$ cat config.mk
export PLATFORM = ihp-sg13g2
export DESIGN_NAME = fifo_prog
export DESIGN_NICKNAME = d
export VERILOG_FILES = /design/src/rtl/fifo_pkg.sv /design/src/rtl/fifo_mem.sv /design/src/rtl/fifo_prog.sv
export SDC_FILE = /design/constraint.sdc
export NUM_CORES = 1
export LEC_CHECK = 0
export BUFFER_PORTS_ARGS = -buffer_cell sg13g2_buf_1
export CAP_MARGIN = 30
export CORE_MARGIN = 22
export CORE_UTILIZATION = 54
export DETAILED_ROUTE_END_ITERATION = 10
export PLACE_DENSITY = 0.78
export RECOVER_POWER = 25
export SKIP_LAST_GASP = 1
export SLEW_MARGIN = 0
export SYNTH_ARGS = -nofsm -noshare
export SYNTH_HDL_FRONTEND = slang
export SYNTH_HIERARCHICAL = 1
export SYNTH_SLANG_ARGS = --single-unit
$ cat constraint.sdc
create_clock -name clk -period 1.24 [get_ports clk]
set_input_delay 0 -clock clk [delete_from_list [all_inputs] [get_ports clk]]
set_output_delay 0 -clock clk [all_outputs]
set_load 0.02 [all_outputs]
$ cat src/rtl/fifo_pkg.sv
// Shared types and helpers for the programmable FIFO.
package fifo_pkg;

    function automatic int cnt_w(input int depth);
        return $clog2(depth) + 1;
    endfunction

    typedef struct packed {
        logic full;
        logic empty;
        logic almostfull;
        logic almostempty;
        logic wr_ack;
        logic overflow;
        logic underflow;
    } fifo_status_t;

endpackage

$ cat src/rtl/fifo_mem.sv
// Simple dual-port RAM: synchronous write, asynchronous read, no reset.
module fifo_mem #(
    parameter int FIFO_WIDTH = 16,
    parameter int FIFO_DEPTH = 8
) (
    input  logic                          clk,
    input  logic                          we,
    input  logic [$clog2(FIFO_DEPTH)-1:0] waddr,
    input  logic [FIFO_WIDTH-1:0]         wdata,
    input  logic [$clog2(FIFO_DEPTH)-1:0] raddr,
    output logic [FIFO_WIDTH-1:0]         rdata
);

    logic [FIFO_WIDTH-1:0] mem [FIFO_DEPTH];

    always_ff @(posedge clk) begin
        if (we) mem[waddr] <= wdata;
    end

    assign rdata = mem[raddr];

endmodule

$ cat src/rtl/fifo_prog.sv
// Parametrised synchronous FIFO with programmable almost flags.
// Define FIFO_FWFT_EN for first-word-fall-through reads.
module fifo_prog
    import fifo_pkg::*;
#(
    parameter  int FIFO_WIDTH = 16,
    parameter  int FIFO_DEPTH = 8,
    localparam int CNT_W      = cnt_w(FIFO_DEPTH)
) (
    input  logic                  clk,
    input  logic                  rst,
    input  logic                  flush,
    input  logic [FIFO_WIDTH-1:0] data_in,
    input  logic                  wr_en,
    input  logic                  rd_en,
    input  logic [CNT_W-1:0]      af_thresh,
    input  logic [CNT_W-1:0]      ae_thresh,
    output logic [FIFO_WIDTH-1:0] data_out,
    output logic                  rd_valid,
    output logic                  wr_ack,
    output logic                  overflow,
    output logic                  underflow,
    output logic                  full,
    output logic                  empty,
    output logic                  almostfull,
    output logic                  almostempty,
    output logic [CNT_W-1:0]      count
);

    localparam int AW = $clog2(FIFO_DEPTH);
    localparam logic [CNT_W-1:0] DEPTH_C = CNT_W'(FIFO_DEPTH);

    logic [AW-1:0]         wr_ptr;
    logic [AW-1:0]         rd_ptr;
    logic [CNT_W-1:0]      cnt;
    logic                  wr_acc;
    logic                  rd_acc;
    logic [FIFO_WIDTH-1:0] mem_rdata;

    assign full        = (cnt == DEPTH_C);
    assign empty       = (cnt == '0);
    assign almostfull  = (cnt >= af_thresh);
    assign almostempty = (cnt <= ae_thresh);
    assign count       = cnt;

    // flush masks both requests so nothing is acknowledged that cycle
    assign wr_acc = wr_en && !full && !flush;
    assign rd_acc = rd_en && !empty && !flush;

    fifo_mem #(
        .FIFO_WIDTH(FIFO_WIDTH),
        .FIFO_DEPTH(FIFO_DEPTH)
    ) u_mem (
        .clk  (clk),
        .we   (wr_acc),
        .waddr(wr_ptr),
        .wdata(data_in),
        .raddr(rd_ptr),
        .rdata(mem_rdata)
    );

    always_ff @(posedge clk or posedge rst) begin
        if (rst) begin
            wr_ptr <= '0;
            rd_ptr <= '0;
            cnt    <= '0;
        end else if (flush) begin
            wr_ptr <= '0;
            rd_ptr <= '0;
            cnt    <= '0;
        end else begin
            if (wr_acc) wr_ptr <= wr_ptr + AW'(1);
            if (rd_acc) rd_ptr <= rd_ptr + AW'(1);
            if (wr_acc && !rd_acc) cnt <= cnt + CNT_W'(1);
            else if (rd_acc && !wr_acc) cnt <= cnt - CNT_W'(1);
        end
    end

    always_ff @(posedge clk or posedge rst) begin
        if (rst) begin
            wr_ack    <= 1'b0;
            overflow  <= 1'b0;
            underflow <= 1'b0;
        end else begin
            wr_ack    <= wr_acc;
            overflow  <= wr_en && full && !flush;
            underflow <= rd_en && empty && !flush;
        end
    end

`ifdef FIFO_FWFT_EN
    assign data_out = mem_rdata;
    assign rd_valid = !empty;
`else
    logic [FIFO_WIDTH-1:0] data_q;
    logic                  rd_valid_q;

    always_ff @(posedge clk or posedge rst) begin
        if (rst) begin
            data_q     <= '0;
            rd_valid_q <= 1'b0;
        end else begin
            rd_valid_q <= rd_acc;
            if (rd_acc) data_q <= mem_rdata;
        end
    end

    assign data_out = data_q;
    assign rd_valid = rd_valid_q;
`endif

endmodule

# == After elaboration in Yosys (flattened, before gate mapping) ==
# Memories as Yosys holds them, arrays and structs flattened. A register that Yosys moved wholly into a read port is not among the register bits.
# Cells that the tools add are included.
# word_totals
reg_bits,14
mem_bits_rw,128
elab_cells,43
n_memories,1
# classes
add_sub_neg,4
order_cmp,2
eq_ne,1
mux,9
n_reduce_logical,19
# memory_table
memory,words,width,rd,rd_ports_with_merged_regs,wr,line_no,rtl
u_mem.mem,8,16,1,1,1,fifo_mem.sv:14,logic [FIFO_WIDTH-1:0] mem [FIFO_DEPTH];
# ops
op,count
$mux W3,4
$mux W4,3
$logic_and A1 B1 Y1,10
$add A3 B1 Y3 const B,2
$logic_not A1 Y1,5
$add A4 B1 Y4 const B,1
$eq A4 B4 Y1 const B,1
$ge A4 B4 Y1,1
$le A4 B4 Y1,1
$logic_not A4 Y1,1
$reduce_bool A2 Y1,2
$sub A4 B1 Y4 const B,1
$reduce_bool A3 Y1,1
$mux W1,2

# == Depth between registers and ports, before layout ==
# Gate-level depths: netlist of run 1.
# depth
depth_word,9
depth_mapped,8
ltp_nobuf,6

# == Cells and area by module ==
# The synthesis of run 1 kept the hierarchy.
# modules_own_cells
module,n_inst,cells_each,area_per_inst_um2,seq_area_each_um2
fifo_mem,1,361,10888.2,6270.6
fifo_prog,1,129,2616.3,1469.7

# == Least setup slack after synthesis of run 1 ==
# OpenSTA, ideal clock, no wires.
# synth_timing
kind,reg2reg
start,reg cnt[2] (netlist: count[2])
end,mem u_mem.mem[2][10]
setup_time_ps,122
arrival_time_ps,1222
required_time_ps,1118
path_slack_ps,-104
stages_incl_launch_ff,9
path_buffers,2
path_cell_list,dfrbpq_1 nor2_1 a21o_1 nor2_1 nand2b_2 nor2_1 buf_8 buf_8 mux2_1
# synth_between
elab_chain_cells,6
# synth_lines
item,line_no,rtl
"start, declared",fifo_prog.sv:35,logic [CNT_W-1:0] cnt;
"start signal, assigned",fifo_prog.sv:74,if (wr_acc && !rd_acc) cnt <= cnt + CNT_W'(1);
"start signal, assigned",fifo_prog.sv:75,else if (rd_acc && !wr_acc) cnt <= cnt - CNT_W'(1);
$eq A4 B4 Y1,fifo_prog.sv:40,assign full = (cnt == DEPTH_C);
$logic_not A1 Y1,fifo_prog.sv:47,assign wr_acc = wr_en && !full && !flush;
$logic_and A1 B1 Y1 (2 in a row),fifo_prog.sv:47,
named net wr_acc,fifo_prog.sv:36,logic wr_acc;
$mux W1,fifo_mem.sv:17,if (we) mem[waddr] <= wdata;
$mux W1 (not written as such),fifo_mem.sv:17,
"end, declared",fifo_mem.sv:14,
# The timed path passes the listed nets, and every way through them passes these cells.

# == Worst setup path in the final report of run 1 ==
# layout_timing
start,reg cnt[3] (netlist: count[3])
end,mem u_mem.mem[4][0]
# Same word-level chain as after synthesis.

==> summary.md, run 1 <==
| Metric | Value |
|---|---|
| Post-synthesis area per instance | `27.6 um^2` |
| Share of synthesized area occupied by flip-flops and latches | `57.3%` |
| Metal2 WL | `12.1 mm` |
| Num Clock Sinks | `158` |
| Top cells by area in the synthesized netlist | `dfrbpq_1 (57%), mux2_1 (19%), mux4_1 (9.0%)` |
| Slew at the pin closest to its max-slew limit | `0.347 ns` |
| First-pass iteration count of the detailed router | `4` |
| Critical path peak fanout | `4` |
| Buffer cell driving the clock tree root | `buf_8` |
| IR Drop Worst-Case VDD | `17000 uV` |
| Core area | `0.0245 mm^2` |
| Kind of end point of the critical path | `flop` |
| Number of endpoints failing setup at the final stage | `11` |
| Total power draw | `16000 uW` |
| Final sum of negative setup slack | `-0.131 ns` |
| Maximum count of clock buffers along a single path | `3` |
| Effective utilization at floorplan | `55.2%` |
| Nets@finish | `785` |
| Pre-CTS worst setup slack | `-0.0662 ns` |
| Y dimension of the die | `202 um` |
| Total count of hold-check failures in the final report | `0` |
| Count of cell types in the netlist | `36` |
| Routed Wire Length | `22.6 mm` |
| Commonest non-fill, non-tap cells in the layout | `dfrbpq_1 (154), mux2_1 (139), tiehi (128)` |
| Max-fanout violation count | `1` |
| Fraction of layout cells with a size suffix above 1 | `17.7%` |
| GRT Overall Usage | `7.42%` |
| Area grow syn2layout | `25.1%` |
| Standby leakage power | `0.626 uW` |
| Internal Pwr Total | `13200 uW` |
| Outcome | `finished with violations` |
| Post-detailed-route DRC marker count | `0` |
| R2R Path Start | `count[3]` |
| Internal reg-to-reg setup slack | `-0.03 ns` |
| DPL Wire Length | `16.4 mm` |
| Main synth FF type | `dfrbpq_1` |
| Final worst clock skew | `0.00716 ns` |
| Antenna Cells | `0` |
| Portion of total power attributed to combinational logic | `12.4%` |
| Maximum number of pins on one net before global-route repair | `17` |
| Fmax | `0.790 GHz` |
| Clock insertion delay at the later pin of the skew report | `0.37 ns` |
| Total standard cell area after synthesis | `0.0135 mm^2` |
| PD cells | `950 mW/mm^2` |
| Total count of max-transition violations in the final report | `0` |
| CTS buffer count | `49` |
| Die width | `202 um` |
| Leading cell type in the layout, fill and taps excluded | `dfrbpq_1` |
| Crit path DAT | `1.52 ns` |
| RSZ-0062 raised after global routing | `yes` |
| GP Congestion | `0.551` |
| H-Tree Depth | `5` |
| Part of the total power dissipated in sequential elements | `53.3%` |
| Kind of critical path | `flop to flop` |
| Core Util, Final | `69.0%` |
| Clock edge transition at the registers on the reported setup and hold paths | `0.03 ns` |
| Shortest clock period the worst path allows after layout | `1.27 ns` |
| Switching part of the total | `17.8%` |
| R2R depth | `7` |
| Count of boundary I/O pins | `57` |
| Wire length of the first global-routing pass | `35.1 mm` |
| Critical Path Source Type | `flop` |
| Well-tap cell count | `0` |
| Num rows | `41` |
| Initial antenna violation count | `0` |
| GR Overflow Total | `0` |
| Worst endpoint required time | `1.49 ns` |
| Routed vias/inst | `5.85` |
| WL per Instance | `29.9 um` |
| Share of power burned in the clock network | `34.4%` |
| Failing checks | `fanout limit, setup timing` |
| Proportion of netlist area held by the largest area contributor | `57.3%` |
| Worst flop-to-flop path endpoint | `u_mem/mem[4][0]` |
| IO buf count | `56` |
| Biggest area consumer among synthesized cells | `dfrbpq_1` |
| Net switching power of the design | `2860 uW` |
| Total of fill cells in the finished design | `990` |
| Flip-flop and latch count after synthesis | `158` |
| Min-delay worst type | `input pin to async pin` |
| DR WL Metal3 | `10.3 mm` |
| Initial detailed-routing violation count | `207` |
| Metal4 wire length | `159 um` |
| Number of global-route vias before repair | `4981` |
| Period utilisation layout | `102%` |
| CTS tree | `built` |
| Synthesized instance count | `490` |
| Slew headroom | `86.2%` |
| Worst path setup slack after routing | `-0.0261 ns` |
| Max-cap violations | `0` |
| Vias | `4430` |
| Total Die Area | `0.0409 mm^2` |
| Number of routed nets with antenna violations | `0` |
| Number of warning messages in the yosys log | `4` |
-- timing repair --
item | CTS | global route
cloned | 0 | 0
pin swaps | 0 | 7
endpoints found under the hold margin | 138 | 8
gates resized for setup | 17 | 44
setup endpoints to repair | 78 | 136
hold buffers | 20 | 1
setup buffers | 1 | 2
-- registers in the layout, summed over array words and instances (netlist names) --
register   cells
wr_ack         1
u_mem/mem    128
data_out      16
wr_ptr         3
rd_ptr         3
rd_valid       1
overflow       1
count          4
underflow      1
-- worst max-delay path, cell delays in order, from the launching register on --
cell      delay, ns
dfrbpq_2       0.18
nor2b_2        0.09
a21o_1         0.14
nor2_2         0.12
nand2b_2       0.12
nor2_2         0.16
buf_4          0.16
mux2_1         0.17
-- cell type report --
type	instances	area [um^2]	area share, %
repair buffers	135	1610	9.56
clock buffers	50	1510	8.95
clock inverters	2	10.9	0.0645
multi-input cells	274	5020	29.7
tie cells	128	929	5.50
flip-flops and latches	158	7750	45.9
inverters	10	56.2	0.333
-- worst max-delay path by stage --
stage	from	endpoint	slack [ns]	depth (start not counted)
CTS	count[3]	u_mem/mem[2][4]	-0.02	7
global route	count[3]	u_mem/mem[7][4]	-0.06	7
floorplan	count[3]	u_mem/mem[7][10]	0.01	8
finish	count[3]	u_mem/mem[4][0]	-0.03	7
detailed placement	count[3]	u_mem/mem[3][1]	-0.07	7
global placement	count[3]	u_mem/mem[3][2]	-0.04	7
-- layer usage --
layer / share of wire (%) / track usage (%) / vias to the layer above
Metal1: - / - / 2339
Metal5: 0.088 / 0 / -
Metal3: 46 / 12.5 / 39
Metal4: 0.70 / 0 / 4
Metal2: 54 / 17.8 / 2048
-- cell families (layout without fill, tap and decap cells) --
| family | Yosys count | count (layout) | synth area share, % |
|---|---|---|---|
| DFF | 158 | 158 | 57.3 |
| muxes | 193 | 193 | 31.0 |
| buffers and inverters | 57 | 197 | 5.71 |
| and+or+nand+nor | 57 | 57 | 3.86 |
| AOI/OAI and AO/OA | 19 | 19 | 1.57 |
| xor gates and xnor gates | 5 | 5 | 0.537 |
| other | 1 | 128 | 0.0537 |
-- per-stage QoR --
step | cell area (um^2) | instances | hold WS [ns]
after floorplan | 14400 | 617 | 0.115
after global placement | 14700 | 681 | 0.228
after detailed placement | 14700 | 681 | 0.263
after CTS | 16600 | 754 | -0.0559
after global routing | 16900 | 757 | 0.0600
final | 16900 | 757 | 0.0335
-- power groups by stage --
stage | Clock, uW | Combinational (uW) | Sequential (uW)
floorplan | 0 | 1340 | 8630
global placement | 0 | 1860 | 8570
detailed placement | 0 | 1900 | 8610
CTS | 5550 | 1970 | 8560
global route | 5770 | 2140 | 8630
finish | 5510 | 1980 | 8550
-- cells in the mapped netlist (3+ instances only) --
| cell | instances |
|---|---|
| nor2b_1 | 11 |
| buf_4 | 6 |
| mux4_1 | 32 |
| inv_1 | 10 |
| nand3_1 | 3 |
| xor2_1 | 3 |
| mux2_1 | 139 |
| mux2_2 | 22 |
| buf_8 | 15 |
| dfrbpq_1 | 158 |
| buf_2 | 6 |
| a221oi_1 | 5 |
| and2_1 | 5 |
| nand2b_1 | 6 |
| a21oi_1 | 8 |
| buf_1 | 18 |
| nor2_1 | 17 |
Note: power is estimated with default switching activity, not from simulation.
==> run 2: changes to the inputs <==
- CORE_MARGIN: 22 -> 35
- REMOVE_ABC_BUFFERS: not set -> 1
==> run 2 against run 1 <==
The flow still finishes with violations (fanout limit, setup timing). Via count up 1.6%. First-iteration DRC count down 21%. Non-clock buffer count up 6. Clock power about the same. Register-to-register slack better by 0.07 ns. Maximum frequency down 0.95%.
==> summary.md, run 2 (synthesis results as in run 1) <==
| Metric | Value |
|---|---|
| CTS buffer count | `49 (unchanged)` |
| Metal2 WL | `12.6 mm (+4.1%)` |
| Kind of critical path | `flop to output pin` |
| Effective utilization at floorplan | `55.2% (unchanged)` |
| Leading cell type in the layout, fill and taps excluded | `dfrbpq_1` |
| Critical path peak fanout | `4 (unchanged)` |
| Crit path DAT | `1.28 ns (-0.24 ns)` |
| Kind of end point of the critical path | `output pin` |
| Outcome | `finished with violations` |
| Antenna Cells | `0 (unchanged)` |
| Initial antenna violation count | `0 (unchanged)` |
| Area grow syn2layout | `25.3%` |
| Max-fanout violation count | `1 (unchanged)` |
| Metal4 wire length | `256 um (+61%)` |
| Vias | `4500 (+1.6%)` |
| RSZ-0062 raised after global routing | `yes` |
| Num Clock Sinks | `158 (unchanged)` |
| Total Die Area | `0.0520 mm^2 (+27%)` |
| GRT Overall Usage | `6.00% (-1.4 points)` |
| Commonest non-fill, non-tap cells in the layout | `dfrbpq_1 (157), mux2_1 (139), tiehi (128)` |
| Switching part of the total | `17.8% (-0.022 points)` |
| Well-tap cell count | `0 (unchanged)` |
| Worst path setup slack after routing | `-0.0383 ns (-0.0122 ns)` |
| Fraction of layout cells with a size suffix above 1 | `16.7% (-1.0 points)` |
| Routed Wire Length | `23.4 mm (+3.4%)` |
| Maximum count of clock buffers along a single path | `3 (unchanged)` |
| Number of global-route vias before repair | `5018 (+0.74%)` |
| GR Overflow Total | `0 (unchanged)` |
| Number of flip-flops under the largest register name | `128 (unchanged)` |
| Number of routed nets with antenna violations | `0 (unchanged)` |
| IO buf count | `56 (unchanged)` |
| Max-cap violations | `0 (unchanged)` |
| Top reg by flops | `u_mem/mem` |
| Total power draw | `16200 uW (+0.75%)` |
| Nets@finish | `791 (+0.76%)` |
| Worst endpoint required time | `1.24 ns (-0.25 ns)` |
| IR Drop Worst-Case VDD | `43100 uV (+150%)` |
| Failing checks | `fanout limit, setup timing` |
| Part of the total power dissipated in sequential elements | `52.8% (-0.5 points)` |
| H-Tree Depth | `5 (unchanged)` |
| Shortest clock period the worst path allows after layout | `1.28 ns (+0.0122 ns)` |
| First-pass iteration count of the detailed router | `4 (unchanged)` |
| Buffer cell driving the clock tree root | `buf_8` |
| Maximum number of pins on one net before global-route repair | `17 (unchanged)` |
| Slew headroom | `89.5% (+3.4 points)` |
| WL per Instance | `30.7 um (+2.8%)` |
| DR WL Metal3 | `10.5 mm (+1.9%)` |
| Fmax | `0.782 GHz (-0.95%)` |
| Min-delay worst type | `input pin to output pin` |
| Core area | `0.0245 mm^2 (unchanged)` |
| Y dimension of the die | `228 um (+13%)` |
| Clock edge transition at the registers on the reported setup and hold paths | `0.03 ns (about the same)` |
| Origin of the worst min-delay path | `af_thresh[3]` |
| Clock insertion delay at the later pin of the skew report | `0.37 ns (about the same)` |
| Crit. Startpoint | `count[1]` |
| Total count of hold-check failures in the final report | `0 (unchanged)` |
| GP Congestion | `0.551 (about the same)` |
| Total count of max-transition violations in the final report | `0 (unchanged)` |
| Count of boundary I/O pins | `57 (unchanged)` |
| Initial detailed-routing violation count | `163 (-21%)` |
| Routed vias/inst | `5.91 (+0.91%)` |
| Slew at the pin closest to its max-slew limit | `0.262 ns (-0.0845 ns)` |
| Num rows | `41 (unchanged)` |
| CTS tree | `built` |
| Net switching power of the design | `2880 uW (+0.63%)` |
| DPL Wire Length | `17.1 mm (+4.4%)` |
| Core Util, Final | `69.2% (+0.15 points)` |
| Internal Pwr Total | `13300 uW (+0.78%)` |
| Post-detailed-route DRC marker count | `0 (unchanged)` |
| Share of power burned in the clock network | `34.0% (-0.4 points)` |
| PD cells | `955 mW/mm^2 (+0.54%)` |
| Die width | `228 um (+13%)` |
| Standby leakage power | `0.622 uW (-0.66%)` |
| Final worst clock skew | `0.00817 ns (+0.00101 ns)` |
| Portion of total power attributed to combinational logic | `13.2% (+0.8 points)` |
| Wire length of the first global-routing pass | `35.8 mm (+2.2%)` |
| Critical Path Source Type | `flop` |
| R2R Path Start | `count[1]` |
| Number of endpoints failing setup at the final stage | `2 (-9)` |
| Period utilisation layout | `103% (+0.98 points)` |
run 2: changes by cell type in the layout (fill, tap and decap cells not counted), sizes merged:
cell and change:
dlygate4sd3 -1, buf +6
run 2: timing repair:
item,in CTS,in global routing
pin swaps,1,5
setup buffers,4,1
resized for setup,11,26
hold endpoints to repair,137,0
setup endpoints to repair,17,90
hold buffers,20,0
run 2: layout make-up:
class                      count  area, um^2
sequential                   158        7740
fill                        1008        7550
multi-input combinational    274        5010
timing repair buffer         141        1680
clock buffer                  49        1500
tie                          128         929
inverter                      10        54.4
clock inverter                 2        10.9
run 2: path summary, 6_finish.rpt:
| check | end | slack (ns) | cells past startpoint |
|---|---|---|---|
| setup / recovery | almostempty | -0.04 | 7 |
| hold / removal | almostfull | 0.24 | 3 |
| setup reg to reg | u_mem/mem[3][10] | 0.04 | 8 |
| hold reg to reg | data_out[4] | 0.31 | 1 |
| max in group asynchronous | data_out[7] | 0.54 | 4 |
| min in group asynchronous | rd_ptr[2] | 0.37 | 3 |
run 2: power by group through the flow:
| stage | clock network [uW] | logic [uW] | registers (uW) |
|---|---|---|---|
| 2_1_floorplan | 0 | 1190 | 8670 |
| 5_1_grt | 5770 | 2320 | 8610 |
| 3_3_place_gp | 0 | 1900 | 8550 |
| 3_5_place_dp | 0 | 1950 | 8590 |
| 4_1_cts | 5550 | 2100 | 8550 |
| 6_report | 5490 | 2130 | 8540 |
run 2: routing by layer:
metal / up-vias / part of all wire (%) / track usage, %
Metal1: 2352 / - / -
Metal5: - / 0.021 / 0
Metal3: 54 / 45 / 9.88
Metal4: 2 / 1.1 / 0
Metal2: 2092 / 54 / 14.6
run 2: worst max-delay path, stage by stage, from the launching register on:
cell      delay (ns)
dfrbpq_2        0.19
buf_8           0.08
buf_16          0.07
nand2b_1        0.08
a221oi_1        0.16
a221oi_1        0.08
a21oi_1         0.11
buf_2           0.14
run 2: through the flow:
step	std cells	hold WS, ns	instance area (um^2)	setup WS [ns]	setup TNS (ns)
floorplan	570	0.0527	13700	-0.609	-61.03
global placement	686	0.233	14800	-0.00101	-0.00101
detailed placement	686	0.249	14800	-0.0166	-0.226
CTS	761	0.235	16800	-0.0285	-0.0285
global route	762	0.259	16900	-0.113	-0.380
finish	762	0.240	16900	-0.0383	-0.0495
==> run 3: changes to the inputs <==
- CELL_PAD_IN_SITES_DETAIL_PLACEMENT: not set -> 1
- CELL_PAD_IN_SITES_GLOBAL_PLACEMENT: not set -> 2
- CORE_UTILIZATION: 54 -> 41
- PLACE_DENSITY: 0.78 -> not set
- PLACE_DENSITY_LB_ADDON: not set -> 0.1
==> run 3 against run 2 <==
The run ends with fanout limit unresolved. Sequential share of layout area increased by 0.52 points. Flip-flop and latch count did not move. Critical path depth grew 1. Largest power group unchanged. Maximum frequency up 3.2%. Via count decreased by 2.2%. Power down 0.94%. Clock power is essentially flat. Clock-buffer cell count unchanged.
==> summary.md, run 3 (synthesis results as in run 1) <==
| Metric | Value |
|---|---|
| Y dimension of the die | `251 um (+10%)` |
| DR WL Metal3 | `12.0 mm (+14%)` |
| Area grow syn2layout | `23.9%` |
| Number of routed nets with antenna violations | `0 (unchanged)` |
| GR Overflow Total | `0 (unchanged)` |
| Metal2 WL | `13.3 mm (+5.6%)` |
| Number of flip-flops under the largest register name | `128 (unchanged)` |
| Number of endpoints failing setup at the final stage | `0 (-2)` |
| Kind of end point of the critical path | `flop` |
| Post-Route Hold Slack | `0.229 ns (-0.0111 ns)` |
| Leading cell type in the layout, fill and taps excluded | `dfrbpq_1` |
| Core area | `0.0322 mm^2 (+32%)` |
| RSZ-0062 raised after global routing | `yes` |
| Kind of critical path | `flop to flop` |
| Critical path peak fanout | `7 (+3)` |
| DPL Wire Length | `19.0 mm (+11%)` |
| Routed vias/inst | `5.79 (-1.9%)` |
| Total Die Area | `0.0632 mm^2 (+22%)` |
| Max-fanout violation count | `1 (unchanged)` |
| Worst endpoint required time | `1.48 ns (+0.24 ns)` |
| H-Tree Depth | `5 (unchanged)` |
| Nets@finish | `789 (-0.25%)` |
| Standby leakage power | `1.03 uW (+66%)` |
| R2R depth | `8 (unchanged)` |
| R2R Path Start | `count[3]` |
| Cell with the biggest individual delay on the critical path | `dfrbpq_1` |
| Effective utilization at floorplan | `41.9% (-13 points)` |
| Delay contributed by the slowest stage of the critical path | `0.17 ns (-0.02 ns)` |
| Crit. Startpoint | `count[3]` |
| Post-detailed-route DRC marker count | `0 (unchanged)` |
| Wire length of the first global-routing pass | `38.7 mm (+7.9%)` |
| Clock insertion delay at the later pin of the skew report | `0.37 ns (about the same)` |
| Min-delay worst type | `input pin to output pin` |
| First-pass iteration count of the detailed router | `4 (unchanged)` |
| Num Clock Sinks | `158 (unchanged)` |
| Layout Cells excl Fill | `760 (-0.26%)` |
| Final sum of negative setup slack | `0 ns (+0.0495 ns)` |
| PD cells | `957 mW/mm^2 (+0.21%)` |
| WL per Instance | `33.4 um (+8.8%)` |
| Setup fix buffers added after clock tree synthesis | `0 (-4)` |
| Number of global-route vias before repair | `5129 (+2.2%)` |
| Count of boundary I/O pins | `57 (unchanged)` |
| Well-tap cell count | `0 (unchanged)` |
| Crit path DAT | `1.48 ns (+0.20 ns)` |
| IR Drop Worst-Case VDD | `6590 uV (-85%)` |
| Maximum number of pins on one net before global-route repair | `17 (unchanged)` |
| Max-cap violations | `0 (unchanged)` |
| Fraction of layout cells with a size suffix above 1 | `15.9% (-0.75 points)` |
| Core Util, Final | `51.9% (-17 points)` |
| Commonest non-fill, non-tap cells in the layout | `dfrbpq_1 (158), mux2_1 (139), tiehi (128)` |
| CTS buffer count | `49 (unchanged)` |
| List of cells traversed by the critical path | `nor2b_1 > a21o_1 > nor2_2 > nand2_2 > nor2_1 > buf_2 > buf_8 > mux2_1` |
| Outcome | `finished with violations` |
| Clock edge transition at the registers on the reported setup and hold paths | `0.03 ns (about the same)` |
| Count of buffering cells on the critical path with inverters included | `2 (-1)` |
| Routed Wire Length | `25.4 mm (+8.5%)` |
| Slew headroom | `86.6% (-3.0 points)` |
| CTS tree | `built` |
| Number of cells in the design after placement | `688 (+0.29%)` |
| Top reg by flops | `u_mem/mem` |
| Slew at the pin closest to its max-slew limit | `0.337 ns (+0.0742 ns)` |
| Total count of hold-check failures in the final report | `0 (unchanged)` |
| Crit-path leading delay family | `simple AND/OR/NAND/NOR gates` |
| Shortest clock period the worst path allows after layout | `1.24 ns (-0.0394 ns)` |
| Area of the multi-input gates | `0.00501 mm^2 (unchanged)` |
| Destination of the critical timing path | `u_mem/mem[5][8]` |
| Internal reg-to-reg setup slack | `0.001 ns (-0.04 ns)` |
| Antenna Cells | `0 (unchanged)` |
| IO buf count | `56 (unchanged)` |
| Area occupied by registers | `0.00774 mm^2 (about the same)` |
| Total count of max-transition violations in the final report | `0 (unchanged)` |
| Vias | `4403 (-2.2%)` |
| Origin of the worst min-delay path | `af_thresh[3]` |
| Initial antenna violation count | `0 (unchanged)` |
| Critical Path Source Type | `flop` |
| Initial detailed-routing violation count | `141 (-13%)` |
| Metal4 wire length | `117 um (-54%)` |
| GRT Overall Usage | `5.46% (-0.54 points)` |
| Total of fill cells in the finished design | `1897 (+88%)` |
| Buffer cell driving the clock tree root | `buf_8` |
| Fmax | `0.807 GHz (+3.2%)` |
| Final worst clock skew | `0.00642 ns (-0.00174 ns)` |
| Worst flop-to-flop path endpoint | `u_mem/mem[5][8]` |
| Period utilisation layout | `99.9% (-3.2 points)` |
| Num rows | `47 (+15%)` |
| Cell count along the critical path | `8 (+1)` |
| Maximum count of clock buffers along a single path | `3 (unchanged)` |
| Failing checks | `fanout limit` |
| Total power draw | `16000 uW (-0.94%)` |
| GP Congestion | `0.504 (-8.7%)` |
| Die width | `251 um (+10%)` |
[run 3: cell count changes in the layout (fill, tap and decap cells not counted), sizes merged]
cell	before	now
buf	170	167
dlygate4sd3	20	21
[run 3: layout make-up]
cell class | instances | area share [%]
multi-input cells | 274 | 29.9
repair buffers | 139 | 8.87
clock buffers | 49 | 8.99
flip-flops and latches | 158 | 46.3
clock inverters | 2 | 0.0651
tie cells | 128 | 5.55
inverters | 10 | 0.336
[run 3: routing by layer]
layer | vias up | GRT usage (%) | share of wire [%]
Metal5 | - | 0 | 0
Metal1 | 2343 | - | -
Metal2 | 2041 | 12.7 | 53
Metal3 | 19 | 9.42 | 47
Metal4 | 0 | 0 | 0.46
[run 3: worst min path at each step]
stage | depth (start not counted) | slack, ns | endpoint
2_1_floorplan | 1 | 0.05 | wr_ptr[1]
3_3_place_gp | 3 | 0.25 | almostfull
3_5_place_dp | 3 | 0.26 | almostfull
4_1_cts | 2 | 0.009 | rd_valid
5_1_grt | 3 | 0.25 | almostfull
6_report | 3 | 0.23 | almostfull
[run 3: where the power goes]
group | switching, uW | internal [uW] | total (uW)
clock | 1680 | 3830 | 5510
combinational | 857 | 1140 | 2000
sequential | 321 | 8190 | 8510
total | 2860 | 13200 | 16000
[run 3: repair_timing]
item                                    CTS  global route
pin swaps                                 0             1
hold endpoints to repair                137             3
endpoints found under the setup margin   70            50
gates resized for setup                   6            12
hold buffers                             20             1
[run 3: metrics by stage]
stage / setup slack, ns / instance area, um^2
final: 0.00112 / 16700
after global placement: -0.0807 / 14800
after detailed placement: -0.0889 / 14800
after CTS: -0.0474 / 16700
after floorplan: -0.609 / 13700
after global routing: -0.0669 / 16700
[run 3: worst reg2reg max path, delay by kind of cell, from the launching register on]
family / cells / stage delay [ns]
flops: 1 / 0.17
buf+inv: 2 / 0.24
simple gates: 4 / 0.41
mux: 1 / 0.17
compound gates: 1 / 0.13
